File: src/rtl/seq_bit_serializer.sv
// Parallel-to-serial feeder for the 1001 Mealy detector: WIDTH-bit words in over valid/ready,
// one bit per cycle out on sout, with a holding register so consecutive words stream gap-free.
module seq_bit_serializer #(
   parameter int unsigned WIDTH     = 8,
   parameter bit          MSB_FIRST = 1'b1,
   parameter bit          IDLE_BIT  = 1'b0
) (
   input  logic             clk,
   input  logic             reset,
   input  logic [WIDTH-1:0] din,
   input  logic             din_valid,
   output logic             din_ready,
   output logic             sout,
   output logic             sout_valid,
   output logic             word_done,
   output logic             busy
);

   localparam int unsigned   CW     = $clog2(WIDTH);
   localparam logic [CW-1:0] LAST   = CW'(WIDTH - 1);
   localparam logic [CW-1:0] PENULT = CW'(WIDTH - 2);

   localparam logic [0:0] S_IDLE  = 1'b0;
   localparam logic [0:0] S_SHIFT = 1'b1;

   logic [0:0]       state;
   logic [CW-1:0]    cnt;
   logic [WIDTH-1:0] shreg;
   logic [WIDTH-1:0] hold;
   logic             hold_full;
   logic             accept;
   logic             free;
   logic             load;
   logic [WIDTH-1:0] next_word;
   logic             next_first;

   assign din_ready = !hold_full && !reset;
   assign accept    = din_valid && din_ready;
   assign free      = (state == S_IDLE) || (cnt == LAST);
   assign busy      = (state == S_SHIFT) || hold_full;

   // A held word always wins the reload slot; ready is low then, so no new word competes.
   always_comb begin
      load       = free && (hold_full || accept);
      next_word  = hold_full ? hold : din;
      next_first = MSB_FIRST ? next_word[WIDTH-1] : next_word[0];
   end

   always_ff @(posedge clk) begin
      if (reset) begin
         state      <= S_IDLE;
         cnt        <= '0;
         shreg      <= '0;
         hold       <= '0;
         hold_full  <= 1'b0;
         sout       <= IDLE_BIT;
         sout_valid <= 1'b0;
         word_done  <= 1'b0;
      end else begin
         // shreg keeps the bit currently on sout at its output end; the next bit sits beside it
         if (load) begin
            state      <= S_SHIFT;
            cnt        <= '0;
            shreg      <= next_word;
            sout       <= next_first;
            sout_valid <= 1'b1;
            word_done  <= 1'b0;
         end else if (!free) begin
            cnt        <= cnt + 1'b1;
            shreg      <= MSB_FIRST ? (shreg << 1) : (shreg >> 1);
            sout       <= MSB_FIRST ? shreg[WIDTH-2] : shreg[1];
            sout_valid <= 1'b1;
            word_done  <= (cnt == PENULT);
         end else begin
            state      <= S_IDLE;
            cnt        <= '0;
            sout       <= IDLE_BIT;
            sout_valid <= 1'b0;
            word_done  <= 1'b0;
         end

         if (free && hold_full) begin
            hold_full <= 1'b0;
         end else if (accept && !free) begin
            hold      <= din;
            hold_full <= 1'b1;
         end
      end
   end

endmodule

File: config.mk
export PLATFORM = ihp-sg13g2
export DESIGN_NAME = seq_bit_serializer
export DESIGN_NICKNAME = d
export VERILOG_FILES = /design/src/rtl/seq_bit_serializer.sv
export SDC_FILE = /design/constraint.sdc
export NUM_CORES = 1
export LEC_CHECK = 0
export ABC_AREA = 1
export BUFFER_PORTS_ARGS = -buffer_cell sg13g2_buf_2
export CORE_MARGIN = 25
export CORE_UTILIZATION = 35
export CTS_CLUSTER_SIZE = 6
export DETAILED_ROUTE_END_ITERATION = 10
export HOLD_SLACK_MARGIN = 0.05
export REMOVE_ABC_BUFFERS = 1
export SLEW_MARGIN = 20
export SYNTH_ARGS = -nofsm -noshare
export SYNTH_HDL_FRONTEND = slang
export SYNTH_SLANG_ARGS = --single-unit
File: constraint.sdc
create_clock -name clk -period 1.1 [get_ports clk]
set_clock_uncertainty 0.15 [all_clocks]
set_input_delay 0.33 -clock clk [delete_from_list [all_inputs] [get_ports clk]]
set_output_delay 0.33 -clock clk [all_outputs]
set_load 0.02 [all_outputs]
* Word-level counts from Yosys, hierarchy flattened
Index checks and enable logic that the tools add are counted.
** Storage, ports and cells
- Logic and storage cells :: 38
- Output and inout port bits :: 5
- Bits in registers :: 23
** Cells by class
- Muxes and demuxes :: 9
- Add/subtract/negate cells :: 1
- Reduce and logical (&&, ||, !) cells :: 15
- Equality and inequality tests :: 3
- Bitwise operators :: 2
** Operators with widths (count)
- $mux 7 :: 2
- $mux 8 :: 1
- $eq 3x3->1 const B :: 2
- $mux 1 :: 6
- $logic_and 1x1->1 :: 5
- $add 3x1->3 const B :: 1
- $logic_not 1->1 :: 3
- $logic_or 1x1->1 :: 3
- $reduce_or 3->1 :: 1
- $ne 2x1->1 const B :: 1
- $not 1->1 :: 2
- $reduce_and 2->1 :: 1
- $reduce_bool 2->1 :: 1
- $reduce_or 2->1 :: 1

* Logic depth before layout (Yosys ltp)
Gate-level depths: netlist of the first run.
- Depth after elaboration :: 6
- Mapped depth :: 7
- Gate-level depth less buffers :: 6

* Worst setup path before layout of the first run
No wires, ideal clock.
- Path kind :: input -> output
- Start point :: in reset
- End point :: out din_ready
- Path slack :: -76 ps
- Path buffers :: 2
- Cell stages on the path :: 3
- Arrival time :: 696 ps
- Required time :: 620 ps
- Cell sequence :: buf_8 buf_1 nor2_1
** Between the ends
- Cells in the longest elaborated chain, start to end :: 2
** Ends and longest elaborated chain
- start, declared :: RTL line 9 : input logic reset,
- $logic_not 1->1 :: RTL line 37 : assign din_ready = !hold_full && !reset;
- $logic_and 1x1->1 :: RTL line 37
- end, declared :: RTL line 12 : output logic din_ready,
Every way passes these cells.

* Worst setup path after layout of the first run
- Start point :: reg hold_full
- End point :: out din_ready
** Between the ends
- Cells in the longest elaborated chain, start to end :: 2
** Ends and longest elaborated chain
- start, declared :: RTL line 30 : logic hold_full;
- start signal, assigned :: RTL line 55 : hold_full <= 1'b0;
- start signal, assigned :: RTL line 83 : hold_full <= 1'b0;
- start signal, assigned :: RTL line 86 : hold_full <= 1'b1;
- $logic_not 1->1 :: RTL line 37
- $logic_and 1x1->1 :: RTL line 37
Every way passes these cells.

==> results of run 1 <==
-- worst max-delay path by stage --
stage                     cells past startpoint       from  slack, ns        end
final                                         3  hold_full      0.002  din_ready
after CTS                                     3  hold_full      -0.01  din_ready
after global routing                          3  hold_full      -0.05  din_ready
after floorplan                               5      reset      -0.01   shreg[5]
after global placement                        5      reset      -0.05    hold[7]
after detailed placement                      5      reset      -0.09    hold[4]
-- layer usage --
metal	track usage, %	up-vias	wire length [um]
Metal5	0	-	0
Metal4	0	0	60
Metal3	5.50	12	1670
Metal2	8.72	469	2080
Metal1	-	592	-
-- sequential cells by signal (all words and copies together), names as in the netlist --
| name | count |
|---|---|
| hold | 8 |
| cnt | 3 |
| state | 1 |
| word_done | 1 |
| hold_full | 1 |
| sout | 1 |
| shreg | 7 |
| sout_valid | 1 |
-- power breakdown --
group,internal (mW),switching [mW]
clock,0.170,0.179
sequential,1.17,0.0111
combinational,0.0728,0.0944
-- stage by stage --
stage          cells  instance area [um2]  TNS (ns)  worst slack [ns]
3_3_place_gp     197                 2580    -0.646           -0.0467
5_1_grt          207                 2780    -0.132           -0.0453
3_5_place_dp     197                 2580    -0.911           -0.0893
4_1_cts          204                 2690   -0.0134           -0.0134
2_1_floorplan    157                 2220   -0.0202           -0.0101
6_report         207                 2780         0           0.00235
-- synthesized netlist by cell type --
cell / count
buf_1: 3
nand2_2: 3
buf_8: 2
nand4_1: 6
tiehi: 1
a21oi_2: 1
nand2_1: 28
nor3_1: 2
o21ai_1: 6
inv_1: 13
nor2_2: 1
nand3_1: 15
nand2b_1: 6
dfrbpq_1: 23
buf_2: 2
nor2_1: 10
a21oi_1: 18
nor2b_1: 1
nor3_2: 1
-- logic make-up after synthesis --
| logic type | Yosys count | synth area share, % |
|---|---|---|
| AO/OA/AOI/OAI | 25 | 10.8 |
| buffers and inverters | 20 | 7.37 |
| flip-flops | 23 | 52.6 |
| other | 1 | 0.339 |
| AND/OR/NAND/NOR | 73 | 28.9 |
-- worst max-delay path, cell delays in order, from the launching register on --
cell and delay [ns]:
dfrbpq_2 0.20, buf_8 0.08, nor2_2 0.06, buf_8 0.08
-- area by class of cell --
cell class,instances,area [um2]
repair buffers,44,445
fillers,357,3100
tie cells,23,167
flip-flops and latches,23,1130
clock inverters,1,5.44
inverters,13,78.0
clock buffers,5,72.6
multi-input cells,98,876
-- cell usage in the layout, fill, tap and decap left out --
cell and n:
nand2_1 28, tiehi 23, buf_2 21, dfrbpq_1 20
a21oi_1 16, buf_1 16, nand3_1 15, inv_1 12
buf_4 8, o21ai_1 6, nand4_1 6, nor2_1 6
nand2b_1 6, nor2_2 5, buf_8 4, nand2_2 3
a21oi_2 3, dfrbpq_2 3, nor3_1 2, inv_2 1
inv_4 1, nor2b_1 1, nor3_2 1
-- timing repair --
action                                 CTS  global route
setup endpoints to repair                2            18
endpoints found under the hold margin    0             0
pin swaps                                1             5
setup buffers                            2             3
resized for setup                        5            13
==> impl_metrics.tcl, run 1 <==
set metrics [dict create \
    num_antenna_cells 0 \
    min_period_ns 1.10 \
    firstDrtPassIters 4 \
    endpoint_kind "output pin" \
    synth.avg_cell_area_um2 15.1 \
    utilization_pct 47.2 \
    rows 20 \
    holdPathEnd "word_done" \
    regToRegStartpoint "hold_full" \
    ir_drop_mv 3.39 \
    powerDensity_nw_per_um2 613 \
    min_from "cnt[2]" \
    drv_cap 0 \
    r2r-end "shreg[3]" \
    cts.clk_slew.worst_paths_ns 0.04 \
    drive_gt1_share_pct 24.2 \
    worstSetupStartpointType "register" \
    ys_ff_latch 23 \
    finalMaxSlewViolations 0 \
    fin_crit_sh_pct 99.8 \
    synth_cell_types 19 \
    fmax_ghz 0.911 \
    avgRoutedWirePerCell_um 18.4 \
    ff2ff_path_depth 9 \
    rsz0062_at_grt "true" \
    holdBufCountCts 0 \
    grt_max_degree 9 \
    cp.arrival_ns 0.62 \
    drtAntennaViolNets 0 \
    place.gp.congestion 0.498 \
    dieWidth_um 128 \
    cts_tree "built" \
    syn_to_final_growth_pct 29.6 \
    min_path_type "reg2reg" \
    power_mw 1.70 \
    ys_seq_area_share_pct 52.6 \
    netlist_area_um2 2140 \
    num_vias 1073 \
    clkLatencyLatePin_ns 0.20 \
    worstHoldPathCells 2 \
    synth_top_cell_area_share_pct 52.6 \
    path_class "reg2out" \
    drt_iter0_drc 37 \
    initial_core_util_pct 36.5 \
    core_area_um2 5880 \
    vias_per_cell 5.18 \
    grt.total_usage_pct 3.46 \
    pin_count 16 \
    setup_violations 0 \
    overflow 0 \
    yosysWarnings 1 \
    p_leak_nw 207 \
    grt_pass1_wl_um 6160 \
    h-tree-depth 2 \
    path_max_fanout 4 \
    clockRootBuffer "buf_4" \
    r2r_slack_ns 0.04 \
    drc_errors 0 \
    taps 0 \
    routed_wl_um 3800 \
    grt_pass1_vias 1066 \
    finalHoldViolations 0 \
    status "finished clean" \
    fin_nets 219 \
    synth_top_cell_by_area "dfrbpq_1" \
    dpl.hpwl_um 3000 \
    relSlewSlack_pct 94.8 \
    antenna_found_initial 0 \
    portBuffers 15 \
    die_height_um 128 \
    clock-sinks 23 \
    fin_hold_ws_ns 0.152 \
    cp.required_ns 0.62 \
    drv_fanout 0 \
    tightest_slew_ns 0.131 \
    ys_top_cells_by_area "dfrbpq_1, nand2_1, a21oi_1" \
    die_area_um2 16400 \
    cts_max_path_buffers 2 \
    syn_inst 142 \
    cts_buffers 5 \
]
(Power assumes the default switching activity.)
==> run 2, diff against run 1 <==
CORE_ASPECT_RATIO = 1.1   (was not set)
==> run 2 against run 1 <==
Effect of this change: the flow now finishes with violations (setup timing); critical endpoint unchanged; final cell count increased by 1.9%; critical path type unchanged; worst setup slack got worse by 0.065 ns; combinational power up 7%.
==> impl_metrics.tcl, run 2 (synthesis results as in run 1) <==
set metrics [dict create \
    overflow 0 \
    h-tree-depth 2 \
    initial_core_util_pct 36.5 \
    fmax_ghz 0.860 \
    min_path_type "reg2reg" \
    dieWidth_um 125 \
    clkPwrFrac_pct 20.9 \
    reg_top3 "hold (8), shreg (7), cnt (3)" \
    drtAntennaViolNets 0 \
    rsz0062_at_grt "true" \
    grt_pass1_wl_um 6390 \
    worstSetupStartpointType "register" \
    tightest_slew_ns 0.149 \
    taps 0 \
    cp.arrival_ns 0.68 \
    final_cell_mix "nand2_1, tiehi, dfrbpq_1" \
    violations "setup timing" \
    drc_errors 0 \
    cp.required_ns 0.62 \
    fin_nets 223 \
    syn_to_final_growth_pct 35.0 \
    setup_violations 8 \
    holdBufCountCts 0 \
    clock-sinks 23 \
    pin_count 16 \
    intPower_mw 1.42 \
    rows 21 \
    path_class "reg2out" \
    dpl.hpwl_um 3090 \
    avgRoutedWirePerCell_um 19.3 \
    firstDrtPassIters 4 \
    fin_crit_sh_pct 106 \
    post-place-ws_ns -0.0799 \
    switching_share_pct 17.2 \
    p_leak_nw 198 \
    crit_chain "buf_8, buf_8, nor2_2, buf_8" \
    num_antenna_cells 0 \
    power_mw 1.72 \
    finalHoldViolations 0 \
    cts.clk_slew.worst_paths_ns 0.04 \
    drv_cap 0 \
    core_area_um2 5870 \
    cts_buffers 5 \
    clkLatencyLatePin_ns 0.19 \
    relSlewSlack_pct 94.1 \
    slowest_stage "dfrbpq_2" \
    status "complete, but fails checks" \
    critical-path-max-stage-delay_ns 0.20 \
    min_from "hold[3]" \
    seqPwrFrac_pct 68.8 \
    die_area_um2 16500 \
    antenna_found_initial 0 \
    powerDensity_nw_per_um2 595 \
    switchingPower_uw 296 \
    setup_ws_ns -0.0623 \
    endpoint_kind "output pin" \
    grt.total_usage_pct 3.49 \
    cts_max_path_buffers 2 \
    largest_reg_flops 8 \
    cts_tree "built" \
    grt_pass1_vias 1125 \
    clockRootBuffer "buf_4" \
    vias_per_cell 5.09 \
    routed_wl_um 4080 \
    path_buf_inv 3 \
    drt_iter0_drc 77 \
    place.gp.congestion 0.475 \
    cp_common_cell "buf_8" \
    pwr-share-comb_pct 10.4 \
    drv_fanout 0 \
    largest_register "hold" \
    min_period_ns 1.16 \
    grt_max_degree 9 \
    ir_drop_mv 6.01 \
    critPathLaunch "hold_full" \
    final_cells 211 \
    die_height_um 132 \
    finalMaxSlewViolations 0 \
    portBuffers 15 \
    num_vias 1074 \
    post-place-cells 199 \
    path_max_fanout 2 \
    drive_gt1_share_pct 23.7 \
    final_common_cell "nand2_1" \
    cp_top_family "buffers and inverters" \
    utilization_pct 49.3 \
    regToRegStartpoint "hold_full" \
]
[run 2: cell types whose count changed in the layout (fill, tap and decap cells not counted), sizes merged]
cell  before  now
buf       49   53
[run 2: per-layer routing]
layer   vias to the layer above  wire length (um)  track usage, %
Metal1                      603                 -               -
Metal2                      456              2330            8.70
Metal3                       15              1700            5.63
Metal4                        0                53               0
Metal5                        -                 0               0
[run 2: path summary, 6_finish.rpt]
check | slack (ns) | endpoint | cells past startpoint
worst max-delay path | -0.06 | din_ready | 4
worst min register to register | 0.15 | hold[3] | 2
worst min-delay path | 0.15 | hold[3] | 2
worst max register to register | -0.05 | hold[3] | 7
[run 2: final cells by class]
class                      count  area, um2
clock buffer                   5       72.6
fill                         372       2980
tie                           23        167
clock inverter                 1       5.44
sequential                    23       1130
timing repair buffer          48        568
multi-input combinational     98        876
inverter                      13       74.4
[run 2: what timing repair did]
item,CTS,global route
gates resized for setup,4,18
cloned,0,0
endpoints found under the setup margin,7,17
setup buffers,1,5
pin swaps,2,18
[run 2: metrics by stage]
stage          cell area, um2  setup TNS, ns  hold slack [ns]
4_1_cts                  2700         -0.187            0.154
6_report                 2890         -0.221            0.153
3_5_place_dp             2590          -1.03            0.138
2_1_floorplan            2220        -0.0202            0.120
3_3_place_gp             2590         -0.632            0.134
5_1_grt                  2890          -1.29            0.166
[run 2: worst min-delay path: stages, from the launching register on]
cell and delay [ns]:
dfrbpq_1 0.18, nand2_1 0.04, a21oi_1 0.05
[run 2: power groups by stage]
| stage | registers (mW) | logic [mW] | clock network, mW |
|---|---|---|---|
| 2_1_floorplan | 1.20 | 0.0740 | 0 |
| 3_3_place_gp | 1.20 | 0.147 | 0 |
| 3_5_place_dp | 1.20 | 0.153 | 0 |
| 4_1_cts | 1.18 | 0.155 | 0.381 |
| 5_1_grt | 1.18 | 0.198 | 0.415 |
| 6_report | 1.18 | 0.178 | 0.359 |
==> run 3, diff against run 2 <==
CAP_MARGIN = 15   (was not set)
PLACE_DENSITY_LB_ADDON = 0.25   (was not set)
==> run 3 against run 2 <==
Effect of this change: the run still ends with setup timing unresolved; final cell count stayed put; via count is 0.37% higher; wire length is 5.9% lower; clock-buffer cell count stayed put; die area stayed put; critical endpoint unchanged.
==> impl_metrics.tcl, run 3 (synthesis results as in run 1) <==
set metrics [dict create \
    portBuffers 15 \
    path_class "in2out" \
    cp_top_family "buffers and inverters" \
    fill_cells 363 \
    path_max_fanout 7 \
    taps 0 \
    violations "setup timing" \
    r2r-end "hold[5]" \
    avgRoutedWirePerCell_um 18.2 \
    finalHoldViolations 0 \
    routed_wl_um 3840 \
    ir_drop_mv 3.73 \
    r2r_slack_ns 0.01 \
    tightest_slew_ns 0.137 \
    relSlewSlack_pct 94.5 \
    clkLatencyLatePin_ns 0.19 \
    rows 21 \
    worstHoldPathCells 2 \
    ff2ff_path_depth 6 \
    drv_cap 0 \
    final_common_cell "nand2_1" \
    h-tree-depth 2 \
    place.gp.congestion 0.479 \
    holdBufCountCts 0 \
    dpl.hpwl_um 3040 \
    cts.clk_slew.worst_paths_ns 0.04 \
    largest_reg_flops 8 \
    p_leak_nw 204 \
    grt_pass1_wl_um 6270 \
    num_antenna_cells 0 \
    cp.required_ns 0.62 \
    drv_fanout 0 \
    core_area_um2 5870 \
    fin_nets 223 \
    fin_area_um2 2770 \
    cp.arrival_ns 0.65 \
    fin_crit_sh_pct 102 \
    num_vias 1078 \
    initial_core_util_pct 36.5 \
    cp_common_cell "buf_8" \
    syn_to_final_growth_pct 29.2 \
    firstDrtPassIters 4 \
    path_buf_inv 3 \
    fin_hold_ws_ns 0.154 \
    rsz0062_at_grt "true" \
    antenna_found_initial 0 \
    critical-path-max-stage-delay_ns 0.09 \
    largest_register "hold" \
    setup_violations 1 \
    die_height_um 132 \
    fmax_ghz 0.887 \
    setup_ws_ns -0.0272 \
    min_period_ns 1.13 \
    placed_area_um2 2590 \
    overflow 0 \
    drtAntennaViolNets 0 \
    drc_errors 0 \
    status "complete, but fails checks" \
    slowest_stage "buf_8" \
    grt.total_usage_pct 3.39 \
    cts_buffers 5 \
    dieWidth_um 125 \
    clock-sinks 23 \
    reg_top3 "hold (8), shreg (7), cnt (3)" \
    pin_count 16 \
    cts_tree "built" \
    clockRootBuffer "buf_4" \
    worstSetupStartpointType "input port" \
    powerDensity_nw_per_um2 612 \
    endpoint_kind "output pin" \
    path_depth 4 \
    finalMaxSlewViolations 0 \
    post-place-ws_ns -0.0909 \
    final_cell_mix "nand2_1, tiehi, dfrbpq_1, buf_1, buf_2" \
    regToRegStartpoint "hold_full" \
    cts_max_path_buffers 2 \
    drt_iter0_drc 73 \
    vias_per_cell 5.11 \
    min_path_type "reg2reg" \
    crit_chain "buf_8, buf_8, nor2_2, buf_8" \
    die_area_um2 16500 \
    power_mw 1.69 \
    critPathLaunch "reset" \
    grt_max_degree 9 \
    drive_gt1_share_pct 19.9 \
    grt_pass1_vias 1127 \
    endpoint "din_ready" \
]
run 3: worst min-delay path by stage:
stage / start / to / slack (ns)
6_report: hold[2] / hold[2] / 0.15
5_1_grt: din[7] / hold[7] / 0.17
4_1_cts: hold[2] / hold[2] / 0.15
3_5_place_dp: hold[2] / hold[2] / 0.14
3_3_place_gp: hold[5] / hold[5] / 0.14
2_1_floorplan: hold[5] / hold[5] / 0.12
run 3: worst min-delay path, cell delays in order (launching register included):
cell      delay (ns)
dfrbpq_1        0.18
nand2_1         0.04
a21oi_1         0.05
run 3: final cells by class:
type,count,area (um2),share of cell area [%]
flip-flops and latches,23,1130,40.8
multi-input cells,98,864,31.2
repair buffers,48,459,16.6
tie cells,23,167,6.03
clock buffers,5,72.6,2.62
inverters,13,72.6,2.62
clock inverters,1,5.44,0.197
run 3: power by group:
part | switching, mW | internal, mW | total, mW
combinational | 0.0928 | 0.0729 | 0.166
sequential | 0.0109 | 1.17 | 1.18
clock | 0.174 | 0.170 | 0.345
total | 0.278 | 1.42 | 1.69
run 3: what timing repair did:
item                                    4_1_cts  5_1_grt
setup buffers                                 0        6
gates resized for setup                       4        6
pin swaps                                     0       21
endpoints found under the setup margin        2        8
run 3: routing by layer:
| layer | routed length [um] | GRT usage, % | vias to the layer above | share of wire [%] |
|---|---|---|---|---|
| Metal3 | 1570 | 5.22 | 22 | 41 |
| Metal5 | 14 | 0 | - | 0.36 |
| Metal4 | 73 | 0 | 2 | 1.9 |
| Metal1 | - | - | 603 | - |
| Metal2 | 2180 | 8.75 | 451 | 57 |
run 3: metrics by stage:
step                utilization, %  TNS (ns)  cells
global placement              44.2    -0.934    199
detailed placement            44.2     -1.24    199
global route                  47.2    -0.232    211
floorplan                        -   -0.0202    157
finish                        47.2   -0.0272    211
CTS                           45.7   -0.0302    205
